==> src/rtl/regfile_pkg.sv <==
// Shared constants for the register file with shadow bank.
// FSM state encoding and default geometry.
package regfile_pkg;

  localparam int WIDTH_DEF = 16;
  localparam int AW_DEF    = 4;

  localparam logic [1:0] ST_IDLE    = 2'b00;
  localparam logic [1:0] ST_SAVE    = 2'b01;
  localparam logic [1:0] ST_RESTORE = 2'b10;

endpackage

==> src/rtl/regfile_shadow_regbank.sv <==
// NREGS x WIDTH register array: one synchronous write port,
// asynchronous clear, NRD combinational read ports.
module regbank
  import regfile_pkg::*;
#(
  parameter int WIDTH = WIDTH_DEF,
  parameter int AW    = AW_DEF,
  parameter int NRD   = 1
) (
  input  logic                       clk,
  input  logic                       reset,
  input  logic                       we,
  input  logic [AW-1:0]              wa,
  input  logic [WIDTH-1:0]           wd,
  input  logic [NRD-1:0][AW-1:0]     ra,
  output logic [NRD-1:0][WIDTH-1:0]  rd
);

  localparam int NREGS = 2 ** AW;

  logic [WIDTH-1:0] mem_q [NREGS];
  logic [WIDTH-1:0] mem_d [NREGS];

  always_comb begin
    mem_d = mem_q;
    if (we) begin
      mem_d[wa] = wd;
    end
  end

  always_ff @(posedge clk or posedge reset) begin
    if (reset) begin
      for (int i = 0; i < NREGS; i++) begin
        mem_q[i] <= '0;
      end
    end else begin
      mem_q <= mem_d;
    end
  end

  for (genvar g = 0; g < NRD; g++) begin : g_rd
    assign rd[g] = mem_q[ra[g]];
  end

endmodule

==> src/rtl/regfile_shadow.sv <==
// Register file with shadow bank for context save/restore.
// Optional REGFILE_BYPASS_EN: same-cycle write-through forwarding to reads.
module regfile_shadow
  import regfile_pkg::*;
#(
  parameter int WIDTH = WIDTH_DEF,
  parameter int AW    = AW_DEF
) (
  input  logic             clk,
  input  logic             reset,
  input  logic             we3,
  input  logic [AW-1:0]    ra1,
  input  logic [AW-1:0]    ra2,
  input  logic [AW-1:0]    wa3,
  input  logic [WIDTH-1:0] wd3,
  input  logic             save_req,
  input  logic             restore_req,
  output logic [WIDTH-1:0] rd1,
  output logic [WIDTH-1:0] rd2,
  output logic             busy,
  output logic             done,
  output logic             wr_drop
);

  localparam logic [AW-1:0] CNT_ONE  = AW'(1);
  localparam logic [AW-1:0] CNT_LAST = '1;

  logic [1:0]    state_q, state_d;
  logic [AW-1:0] cnt_q, cnt_d;
  logic          wr_drop_q, wr_drop_d;

  logic             m_we;
  logic [AW-1:0]    m_wa;
  logic [WIDTH-1:0] m_wd;
  logic             s_we;

  logic [2:0][AW-1:0]    m_ra;
  logic [2:0][WIDTH-1:0] m_rd;
  logic [0:0][AW-1:0]    s_ra;
  logic [0:0][WIDTH-1:0] s_rd;

  logic byp1, byp2;
  logic last;

  assign busy = (state_q != ST_IDLE);
  assign last = (cnt_q == CNT_LAST);
  assign done = busy && last;
  assign wr_drop = wr_drop_q;

  assign m_ra = {cnt_q, ra2, ra1};
  assign s_ra = cnt_q;

  always_comb begin
    state_d   = state_q;
    cnt_d     = cnt_q;
    m_we      = 1'b0;
    m_wa      = wa3;
    m_wd      = wd3;
    s_we      = 1'b0;
    wr_drop_d = we3 && busy;
    unique case (state_q)
      ST_IDLE: begin
        m_we = we3 && (wa3 != '0);
        if (save_req) begin
          state_d = ST_SAVE;
          cnt_d   = CNT_ONE;
        end else if (restore_req) begin
          state_d = ST_RESTORE;
          cnt_d   = CNT_ONE;
        end
      end
      ST_SAVE: begin
        s_we  = 1'b1;
        cnt_d = cnt_q + CNT_ONE;
        if (last) state_d = ST_IDLE;
      end
      ST_RESTORE: begin
        m_we  = 1'b1;
        m_wa  = cnt_q;
        m_wd  = s_rd[0];
        cnt_d = cnt_q + CNT_ONE;
        if (last) state_d = ST_IDLE;
      end
      default: begin
        state_d = ST_IDLE;
        cnt_d   = '0;
      end
    endcase
  end

  always_ff @(posedge clk or posedge reset) begin
    if (reset) begin
      state_q   <= ST_IDLE;
      cnt_q     <= '0;
      wr_drop_q <= 1'b0;
    end else begin
      state_q   <= state_d;
      cnt_q     <= cnt_d;
      wr_drop_q <= wr_drop_d;
    end
  end

  regbank #(.WIDTH(WIDTH), .AW(AW), .NRD(3)) u_main (
    .clk   (clk),
    .reset (reset),
    .we    (m_we),
    .wa    (m_wa),
    .wd    (m_wd),
    .ra    (m_ra),
    .rd    (m_rd)
  );

  // Shadow is only ever addressed by the copy counter.
  regbank #(.WIDTH(WIDTH), .AW(AW), .NRD(1)) u_shadow (
    .clk   (clk),
    .reset (reset),
    .we    (s_we),
    .wa    (cnt_q),
    .wd    (m_rd[2]),
    .ra    (s_ra),
    .rd    (s_rd)
  );

`ifdef REGFILE_BYPASS_EN
  assign byp1 = we3 && !busy && (wa3 != '0) && (ra1 == wa3);
  assign byp2 = we3 && !busy && (wa3 != '0) && (ra2 == wa3);
`else
  assign byp1 = 1'b0;
  assign byp2 = 1'b0;
`endif

  assign rd1 = byp1 ? wd3 : ((ra1 == '0) ? '0 : m_rd[0]);
  assign rd2 = byp2 ? wd3 : ((ra2 == '0) ? '0 : m_rd[1]);

endmodule

==> config.mk <==
export PLATFORM = ihp-sg13g2
export DESIGN_NAME = regfile_shadow
export DESIGN_NICKNAME = d
export VERILOG_FILES = /design/src/rtl/regfile_pkg.sv /design/src/rtl/regfile_shadow_regbank.sv /design/src/rtl/regfile_shadow.sv
export SDC_FILE = /design/constraint.sdc
export NUM_CORES = 1
export LEC_CHECK = 0
export ABC_AREA = 1
export BUFFER_PORTS_ARGS = -buffer_cell sg13g2_buf_2
export CORE_MARGIN = 20
export CORE_UTILIZATION = 30
export CTS_CLUSTER_SIZE = 6
export DETAILED_ROUTE_END_ITERATION = 10
export PLACE_DENSITY = 0.45
export SYNTH_ARGS = -nofsm -noshare
export SYNTH_HDL_FRONTEND = slang
export SYNTH_SLANG_ARGS = --single-unit
==> constraint.sdc <==
create_clock -name clk -period 11.65 [get_ports clk]
set_input_delay 1.165 -clock clk [delete_from_list [all_inputs] [get_ports clk]]
set_output_delay 1.165 -clock clk [all_outputs]
set_load 0.1 [all_outputs]
==> flow_metrics.tcl, run 1 <==
set metrics [dict create \
    outcome "complete, but fails checks" \
    violations "max-fanout violations" \
    core-area_mm2 0.1978 \
    synthMuxAreaShare_pct 0 \
    final-max-slew-violation-count 0 \
    route.metal4.wl_um 6831 \
    port_buffers 67 \
    synthCells 4348 \
    ant_nets 0 \
    clk_pin_slew_ns 0.02 \
    antenna_found_initial 0 \
    clk_path_buf_depth 3 \
    grt_pass1_vias 31330 \
    hpwl_um 138800 \
    maxCapViolations 0 \
    cts_setup_buffers 0 \
    drcViolationCount 0 \
    max_freq_ghz 0.2405 \
    powerDensity_mw_per_mm2 123.3 \
    cp.arrival_ns 2.99 \
    grt_start_max_net_pins 17 \
    hold_viol 0 \
    gr-total-overflow 0 \
    fin_crit_sh_pct 35.69 \
    nets 4733 \
    cp_max_fo 8 \
    synth_compound_area_share_pct 12.42 \
    avgSynthCellArea_um2 13.85 \
    syn-num-nets 4381 \
    synth_comb_area_leader "simple AND/OR/NAND/NOR gates" \
    drtIter0Drc 1766 \
    routed_wl_um 177400 \
    diodes 0 \
    hp-class "reg2reg" \
    rsz0062_at_grt "false" \
    skew_ns 0.01575 \
    fin_setup_tns_ns 0 \
    min_period_ns 4.158 \
    ir_worst_vdd_mv 7.853 \
    area_growth_pct 5.917 \
    cp_data_required_time_ns 10.49 \
    dieArea_mm2 0.2381 \
    drv_fanout 1 \
    pre_cts_ws_ns 7.442 \
    finalSetupViolCount 0 \
    synth-xor-area-share_pct 0 \
    fin_area_mm2 0.06376 \
    wl_per_cell_um 37.67 \
    yosysUniqueCellTypes 23 \
    vias_per_cell 6.551 \
    first_pass_iters 5 \
    fp-row-count 117 \
    endpoint_kind "output pin" \
    clockRootBuffer "buf_16" \
    io_pins 68 \
    placed_cell_area_mm2 0.05862 \
    tightest_slew_ns 0.5484 \
    crit_type "in2out" \
    fp.dieW_um 488.0 \
    wl_metal3_um 81910 \
    relSlewSlack_pct 78.13 \
    dp_cells 4594 \
    final_common_cell "nand2_1" \
    instances_no_fill 4709 \
    fp.dieH_um 488.0 \
    cts_resized 0 \
    yosysSeqAreaShare_pct 42.24 \
    power.leakage_nw 8610 \
    cts.sink_count 519 \
    cp-start-kind "primary input" \
    initial_core_util_pct 30.43 \
    grt_pass1_wl_um 255500 \
    metal2_length_um 88590 \
    cts_tree "done" \
    cts-buffers-inserted 104 \
    netlist_area_mm2 0.06020 \
    layout-drive-gt1-share_pct 9.726 \
    worst_slack_ns 7.492 \
    cts_hold_buffers 0 \
    n_tap_cell 0 \
    grtUsageTotal_pct 9.530 \
    via_count 30850 \
    mostFrequentLayoutCells "1525 x nand2_1, 573 x buf_1, 519 x dfrbpq_1" \
    synth-seq-cells 519 \
    place.gp.congestion 0.4867 \
    ys_warn_count 1 \
    htreeDepth 4 \
    insertion_delay_ns 0.36 \
    synth-simple-area-share_pct 32.01 \
]
synth_stat cells:
library cell  number  area (um2)
buf_1             94       682.2
inv_2             10       72.58
nand2_1         1525       11070
dfrbpq_1         519       25430
nor2_2            15       163.3
buf_4             72        1045
nand2_2          195        2123
inv_1            194        1056
nor2_1           162        1176
nand2b_1          16       145.2
nor2b_2           16       203.2
buf_8            118        2783
a21oi_2            3       43.55
inv_4             19       206.8
inv_8             19       344.7
a21oi_1          399        3620
nor3_1             7       63.50
nor2b_1           65       589.7
buf_2             87       789.3
a22oi_1          214        2322
nand3_1          412        3738
o21ai_1          164        1488
buf_16            23        1043
state kept, by name, indices dropped and copies added (netlist names):
signal          count
wr_drop             1
cnt_q               4
u_main.mem_q      256
u_shadow.mem_q    256
state_q             2
cell type report:
cell class	instances	area, um2
repair buffers	640	4766
multi-input cells	3193	26750
clock buffers	113	5126
clock inverters	2	12.70
fillers	13430	134100
flip-flops and latches	519	25430
inverters	242	1680
worst max-delay path: stages:
cell	delay [ns]
buf_2	0.11
buf_1	0.19
buf_1	0.20
buf_1	0.16
buf_1	0.18
buf_1	0.19
nand2_1	0.08
o21ai_1	0.05
a22oi_1	0.07
nand2_1	0.05
nand3_1	0.13
a21oi_1	0.16
buf_2	0.26
final timing paths:
kind | startpoint | endpoint | slack (ns) | depth (start not counted)
max | ra2[2] | rd2[12] | 7.49 | 13
min | u_shadow.mem_q[206] | u_shadow.mem_q[206] | 0.29 | 2
max reg2reg | cnt_q[1] | u_shadow.mem_q[194] | 8.31 | 15
min reg2reg | u_shadow.mem_q[206] | u_shadow.mem_q[206] | 0.29 | 2
max in group asynchronous | reset | u_main.mem_q[28] | 8.19 | 11
min in group asynchronous | reset | u_shadow.mem_q[17] | 1.17 | 2
stage by stage:
step | util (%) | hold slack (ns) | power, mW
CTS | 32.23 | 0.2898 | 7.876
global route | 32.23 | 0.2964 | 8.243
floorplan | - | 0.2679 | 5.348
finish | 32.23 | 0.2870 | 7.862
detailed placement | 29.63 | 0.2813 | 5.809
global placement | 29.63 | 0.2788 | 5.815
report_power, final:
group / internal [mW] / switching [mW]
sequential: 3.22 / 0.371
combinational: 0.619 / 1.58
clock: 1.40 / 0.658
cell families (layout without fill, tap and decap cells):
family          count (synthesis)  in the layout
flops                         519            519
compound gates                780            780
simple gates                 2413           2413
buf+inv                       636            997
layer usage:
layer	vias up	share of wire, %	GRT usage [%]
Metal1	15190	-	-
Metal2	14840	50	22.66
Metal3	809	46	15.86
Metal4	4	3.9	0.2211
Metal5	-	0.043	0
Power figures use the tool's default switching activity.
==> run 2, diff against run 1 <==
--- a/config.mk
+++ b/config.mk
@@ -5,7 +5,7 @@
 export SDC_FILE = /design/constraint.sdc
 export NUM_CORES = 1
 export LEC_CHECK = 0
-export ABC_AREA = 1
+export ABC_AREA = 0
 export BUFFER_PORTS_ARGS = -buffer_cell sg13g2_buf_2
 export CORE_MARGIN = 20
 export CORE_UTILIZATION = 30
==> constraint.sdc (replaced) <==
create_clock -name clk -period 3.9 [get_ports clk]
set_input_delay 0.39 -clock clk [delete_from_list [all_inputs] [get_ports clk]]
set_output_delay 0.39 -clock clk [all_outputs]
set_load 0.1 [all_outputs]
==> run 2 against run 1 <==
Net effect: the run still ends with max-fanout violations unresolved; synthesized area down 12%; cell count down 39%; combinational power rose to 3.0 times the previous value; final area down 11%; global-route usage down 1.6 points; synthesized cell count down 40%; clock power rose to 3.0 times the previous value; via count down 30%; sequential power rose to 3.1 times the previous value; wire length down 25%; largest cell class is now sequential cells.
==> flow_metrics.tcl, run 2 <==
set metrics [dict create \
    n_tap_cell 0 \
    wl_per_cell_um 46.42 \
    clk_path_buf_depth 3 \
    cts_resized 0 \
    synth-seq-cells 519 \
    rsz0062_at_grt "false" \
    gr-total-overflow 0 \
    cts_tree "done" \
    via_count 21570 \
    hp-class "in2reg" \
    p_seq_share_pct 46.7 \
    tightest_slew_ns 1.205 \
    cts.sink_count 519 \
    ys.flop_type "dfrbpq_1" \
    first_pass_iters 5 \
    cts_hold_buffers 0 \
    final-max-slew-violation-count 0 \
    powerDensity_mw_per_mm2 423.9 \
    largestRegisters "u_main.mem_q: 256 flops, u_shadow.mem_q: 256 flops, cnt_q: 4 flops" \
    fin_crit_sh_pct 72.59 \
    synth_top_area_share_pct 47.80 \
    port_buffers 67 \
    cp-start-kind "flip-flop" \
    drv_fanout 1 \
    dieArea_mm2 0.2126 \
    cp.arrival_ns 3.02 \
    place.gp.congestion 0.5077 \
    hpwl_um 103500 \
    area_growth_pct 6.669 \
    syn-num-nets 2655 \
    clk_pin_slew_ns 0.02 \
    hold_viol 0 \
    synthCells 2622 \
    fp.dieW_um 461.1 \
    switching_power_mw 6.571 \
    violations "max-fanout violations" \
    mostFrequentLayoutCells "519 x dfrbpq_1, 441 x nand2_1, 431 x o21ai_1" \
    endpoint_kind "flip-flop" \
    skew_ns 0.009998 \
    vias_per_cell 7.526 \
    core-area_mm2 0.1748 \
    max_freq_ghz 0.3532 \
    min_period_ns 2.831 \
    maxCapViolations 0 \
    crit_type "reg2reg" \
    fin_setup_tns_ns 0 \
    insertion_delay_ns 0.35 \
    outcome "complete, but fails checks" \
    power_frac_comb_pct 27.9 \
    cp_data_required_time_ns 4.09 \
    ys_warn_count 1 \
    avgSynthCellArea_um2 20.29 \
    netlist_top_cells_count "519 x dfrbpq_1, 441 x nand2_1, 431 x o21ai_1" \
    yosysSeqAreaShare_pct 47.80 \
    cts-buffers-inserted 104 \
    drcViolationCount 0 \
    finalSetupViolCount 0 \
    synth_area_leaders "dfrbpq_1 48%, mux4_1 15%, o21ai_1 7.4%" \
    cp_max_fo 8 \
    clockRootBuffer "buf_16" \
    grt_pass1_wl_um 190800 \
    ir_worst_vdd_mv 14.11 \
    htreeDepth 4 \
    fp.dieH_um 461.1 \
    drtIter0Drc 1045 \
    intPower_mw 17.47 \
    diodes 0 \
    yosysTopAreaCell "dfrbpq_1" \
    routed_wl_um 133100 \
    antenna_found_initial 0 \
    initial_core_util_pct 30.42 \
    final_core_util_pct 32.45 \
    relSlewSlack_pct 51.93 \
    fp-row-count 110 \
    p_clk_share_pct 25.5 \
    io_pins 68 \
    power.leakage_nw 7746 \
    grtUsageTotal_pct 7.949 \
    cts_setup_buffers 0 \
    synth_most_common_cell "dfrbpq_1" \
    netlist_area_mm2 0.05319 \
    grt_start_max_net_pins 17 \
    final_common_cell "dfrbpq_1" \
    nets 2891 \
    grt_pass1_vias 22460 \
    ant_nets 0 \
    yosysUniqueCellTypes 33 \
    switching_share_pct 27.32 \
    layout-drive-gt1-share_pct 6.943 \
]
==> run 2: final cells by class <==
| cell class | count | area, um2 |
|---|---|---|
| timing repair buffer | 449 | 3400 |
| multi-input combinational | 1758 | 22610 |
| clock buffer | 114 | 5149 |
| fill | 11130 | 118100 |
| inverter | 26 | 147.0 |
| sequential | 519 | 25430 |
==> run 2: path summary, 6_finish.rpt <==
path	from	to	slack, ns	cells past startpoint
worst min register to register	u_shadow.mem_q[245]	u_shadow.mem_q[245]	0.28	2
worst max register to register	cnt_q[0]	u_shadow.mem_q[77]	1.07	8
worst min-delay path	restore_req	state_q[1]	0.25	3
worst max-delay path	cnt_q[0]	u_shadow.mem_q[77]	1.07	8
max in group asynchronous	reset	u_main.mem_q[224]	2.30	7
min in group asynchronous	reset	u_shadow.mem_q[108]	0.29	2
==> run 2: logic make-up (layout without fill, tap and decap cells) <==
| group | Yosys count | in the layout | share of synthesized area [%] |
|---|---|---|---|
| flops | 519 | 519 | 47.80 |
| xor+xnor | 2 | 2 | 0.05458 |
| simple gates | 787 | 787 | 11.74 |
| mux | 344 | 344 | 19.47 |
| buf+inv | 345 | 589 | 9.681 |
| compound gates | 625 | 625 | 11.26 |
==> run 2: stage by stage <==
| stage | hold slack, ns | std cells | setup slack (ns) | cell area (um2) | total power, mW |
|---|---|---|---|---|---|
| finish | 0.2491 | 2866 | 1.069 | 56730 | 24.05 |
| global route | 0.1922 | 2866 | 0.8531 | 56730 | 25.06 |
| detailed placement | 0.2757 | 2752 | 1.054 | 51590 | 17.97 |
| global placement | 0.2713 | 2752 | 1.123 | 51590 | 17.82 |
| floorplan | 0.2622 | 2622 | 1.077 | 53190 | 16.53 |
| CTS | 0.1804 | 2866 | 1.042 | 56730 | 24.09 |
==> run 2: power groups by stage <==
| stage | logic [mW] | clock network, mW | registers (mW) |
|---|---|---|---|
| after floorplan | 5.64 | 0 | 10.9 |
| after global placement | 6.63 | 0 | 11.2 |
| after detailed placement | 6.71 | 0 | 11.3 |
| final | 6.70 | 6.12 | 11.2 |
| after global routing | 7.30 | 6.36 | 11.4 |
| after CTS | 6.74 | 6.14 | 11.2 |
==> run 2: critical path, cell delays in order, from the launching register on <==
cell and delay (ns):
dfrbpq_1 0.33, buf_1 0.22, buf_2 0.24, buf_1 0.35, buf_1 0.45, mux4_1 0.37, mux2_1 0.19, nor2_1 0.37
a21oi_1 0.15
==> run 2: layer usage <==
metal / global-route usage (%) / routed length [um] / part of all wire [%]
Metal5: 0 / 10 / 0.0075
Metal3: 13.90 / 63950 / 48
Metal2: 18.20 / 65810 / 49
Metal4: 0.06206 / 3284 / 2.5
==> run 3, diff against run 2 <==
==> constraint.sdc (replaced) <==
create_clock -name clk -period 2.8 [get_ports clk]
set_input_delay 0.28 -clock clk [delete_from_list [all_inputs] [get_ports clk]]
set_output_delay 0.28 -clock clk [all_outputs]
set_load 0.1 [all_outputs]
==> run 3 against run 2 <==
Net effect: the flow still finishes with violations (max-fanout violations); clock skew grew 0.015 ns; non-clock buffer count grew 59; sequential share of layout area decreased by 0.54 points; sequential power is 40% higher; clock power up 39%; register-to-register slack lost 0.71 ns; maximum frequency up 16%; global-route usage up 0.13 points; count of clock-buffer cells in the layout unchanged; final area increased by 1.2%; largest cell class unchanged.
==> flow_metrics.tcl, run 3 (same netlist as run 2, synthesis figures left out) <==
set metrics [dict create \
    final-max-slew-violation-count 0 \
    cts_tree "done" \
    endpoint_kind "flip-flop" \
    dp_cells 2810 \
    powerDensity_mw_per_mm2 585.4 \
    reg2reg_depth 7 \
    cp.arrival_ns 2.65 \
    cts-buffers-inserted 104 \
    dieArea_mm2 0.2126 \
    layout-drive-gt1-share_pct 9.231 \
    htreeDepth 4 \
    wl_metal3_um 65370 \
    setup.worst_path.start "state_q[1]" \
    fin_hold_ws_ns 0.1396 \
    p_total_mw 33.62 \
    drv_fanout 1 \
    wl_per_cell_um 46.07 \
    top_usage_layer "Metal2" \
    gr-total-overflow 0 \
    final_common_cell "dfrbpq_1" \
    metal2_length_um 66960 \
    r2r-start "state_q[1]" \
    maxCapViolations 0 \
    largestRegisters "u_main.mem_q: 256 flops, u_shadow.mem_q: 256 flops, cnt_q: 4 flops" \
    initial_core_util_pct 30.42 \
    place.gp.congestion 0.5038 \
    grt_pass1_wl_um 193600 \
    slowest_delay_ns 0.77 \
    mostFrequentLayoutCells "519 x dfrbpq_1, 441 x nand2_1, 431 x o21ai_1" \
    cp_max_fo 8 \
    clk_pin_slew_ns 0.02 \
    crit_buf_inv 3 \
    worst_slack_ns 0.3558 \
    r2r_slack_ns 0.36 \
    via_count 21650 \
    placed_cell_area_mm2 0.05226 \
    path_depth 7 \
    nets 2950 \
    multi_input_area_mm2 0.02261 \
    cts_resized 0 \
    core-area_mm2 0.1748 \
    max_freq_ghz 0.4091 \
    ir_worst_vdd_mv 8.190 \
    tightest_slew_ns 1.011 \
    use_metal2_pct 18.51 \
    grt_start_max_net_pins 17 \
    first_pass_iters 5 \
    skew_ns 0.02460 \
    fp.dieH_um 461.1 \
    instances_no_fill 2925 \
    fp.dieW_um 461.1 \
    slowest_stage "nand3_1" \
    clockRootBuffer "buf_16" \
    io_pins 68 \
    rsz0062_at_grt "false" \
    fp-row-count 110 \
    drcViolationCount 0 \
    n_tap_cell 0 \
    hp-class "in2reg" \
    route.metal4.wl_um 2384 \
    finalSetupViolCount 0 \
    cp_data_required_time_ns 3.01 \
    clk_path_buf_depth 3 \
    ant_nets 0 \
    drtIter0Drc 1079 \
    vias_per_cell 7.403 \
    routed_wl_um 134800 \
    path_cells "buf_1 -> nand2b_1 -> buf_1 -> mux2_1 -> nand3_1 -> buf_1 -> o21ai_1" \
    fin_crit_sh_pct 87.29 \
    fin_area_mm2 0.05743 \
    final_core_util_pct 32.85 \
    grt_util_metal4_pct 0.009697 \
    grtUsageTotal_pct 8.077 \
    pre_cts_ws_ns 0.4709 \
    cts_setup_buffers 0 \
    violations "max-fanout violations" \
    area_growth_pct 7.969 \
    cts.sink_count 519 \
    use_metal3_pct 14.15 \
    crit_type "reg2reg" \
    antenna_found_initial 0 \
    insertion_delay_ns 0.36 \
    hpwl_um 103800 \
    relSlewSlack_pct 59.68 \
    cp-start-kind "flip-flop" \
    min_period_ns 2.444 \
    critPathTopFamily "simple AND/OR/NAND/NOR gates" \
    port_buffers 67 \
    outcome "complete, but fails checks" \
    hold_viol 0 \
    endpoint "u_main.mem_q[55]" \
    grt_pass1_vias 22590 \
    crit_top_cell "buf_1" \
    seq_area_mm2 0.02543 \
    fillCellCount 11090 \
    power.leakage_nw 7716 \
    diodes 0 \
    fin_setup_tns_ns 0 \
    min-delay-start "save_req" \
    rr_endpoint "u_main.mem_q[55]" \
]
## run 3: per-layer routing
metal | up-vias | part of all wire (%)
Metal1 | 10540 | -
Metal2 | 10750 | 50
Metal3 | 360 | 49
Metal4 | 2 | 1.8
Metal5 | - | 0.030
## run 3: tightest hold or removal path: stages
cell	delay, ns
buf_2	0.08
nor2_1	0.06
nor3_1	0.05
## run 3: worst min-delay path by stage
stage               cells after the start  slack (ns)                   to
finish                                  3        0.14           state_q[0]
global route                            2        0.02              wr_drop
CTS                                     3        0.03           state_q[1]
detailed placement                      2        0.28  u_shadow.mem_q[185]
global placement                        2        0.27  u_shadow.mem_q[232]
floorplan                               2        0.26  u_shadow.mem_q[149]
## run 3: timing repair
action	in CTS	in global routing
hold buffers	0	1
endpoints found under the setup margin	0	0
hold endpoints to repair	0	1
## run 3: area by class of cell
class	count	area share (%)
Timing Repair Buffer	508	7.125
Sequential cell	519	44.27
Multi-Input combinational cell	1758	39.38
Clock buffer	114	8.967
Inverter	26	0.2559
## run 3: report_power, final
group	internal [mW]	switching (mW)	total [mW]
sequential	14.2	1.49	15.7
clock	5.87	2.65	8.52
combinational	4.40	5.04	9.44
total	24.4	9.18	33.6
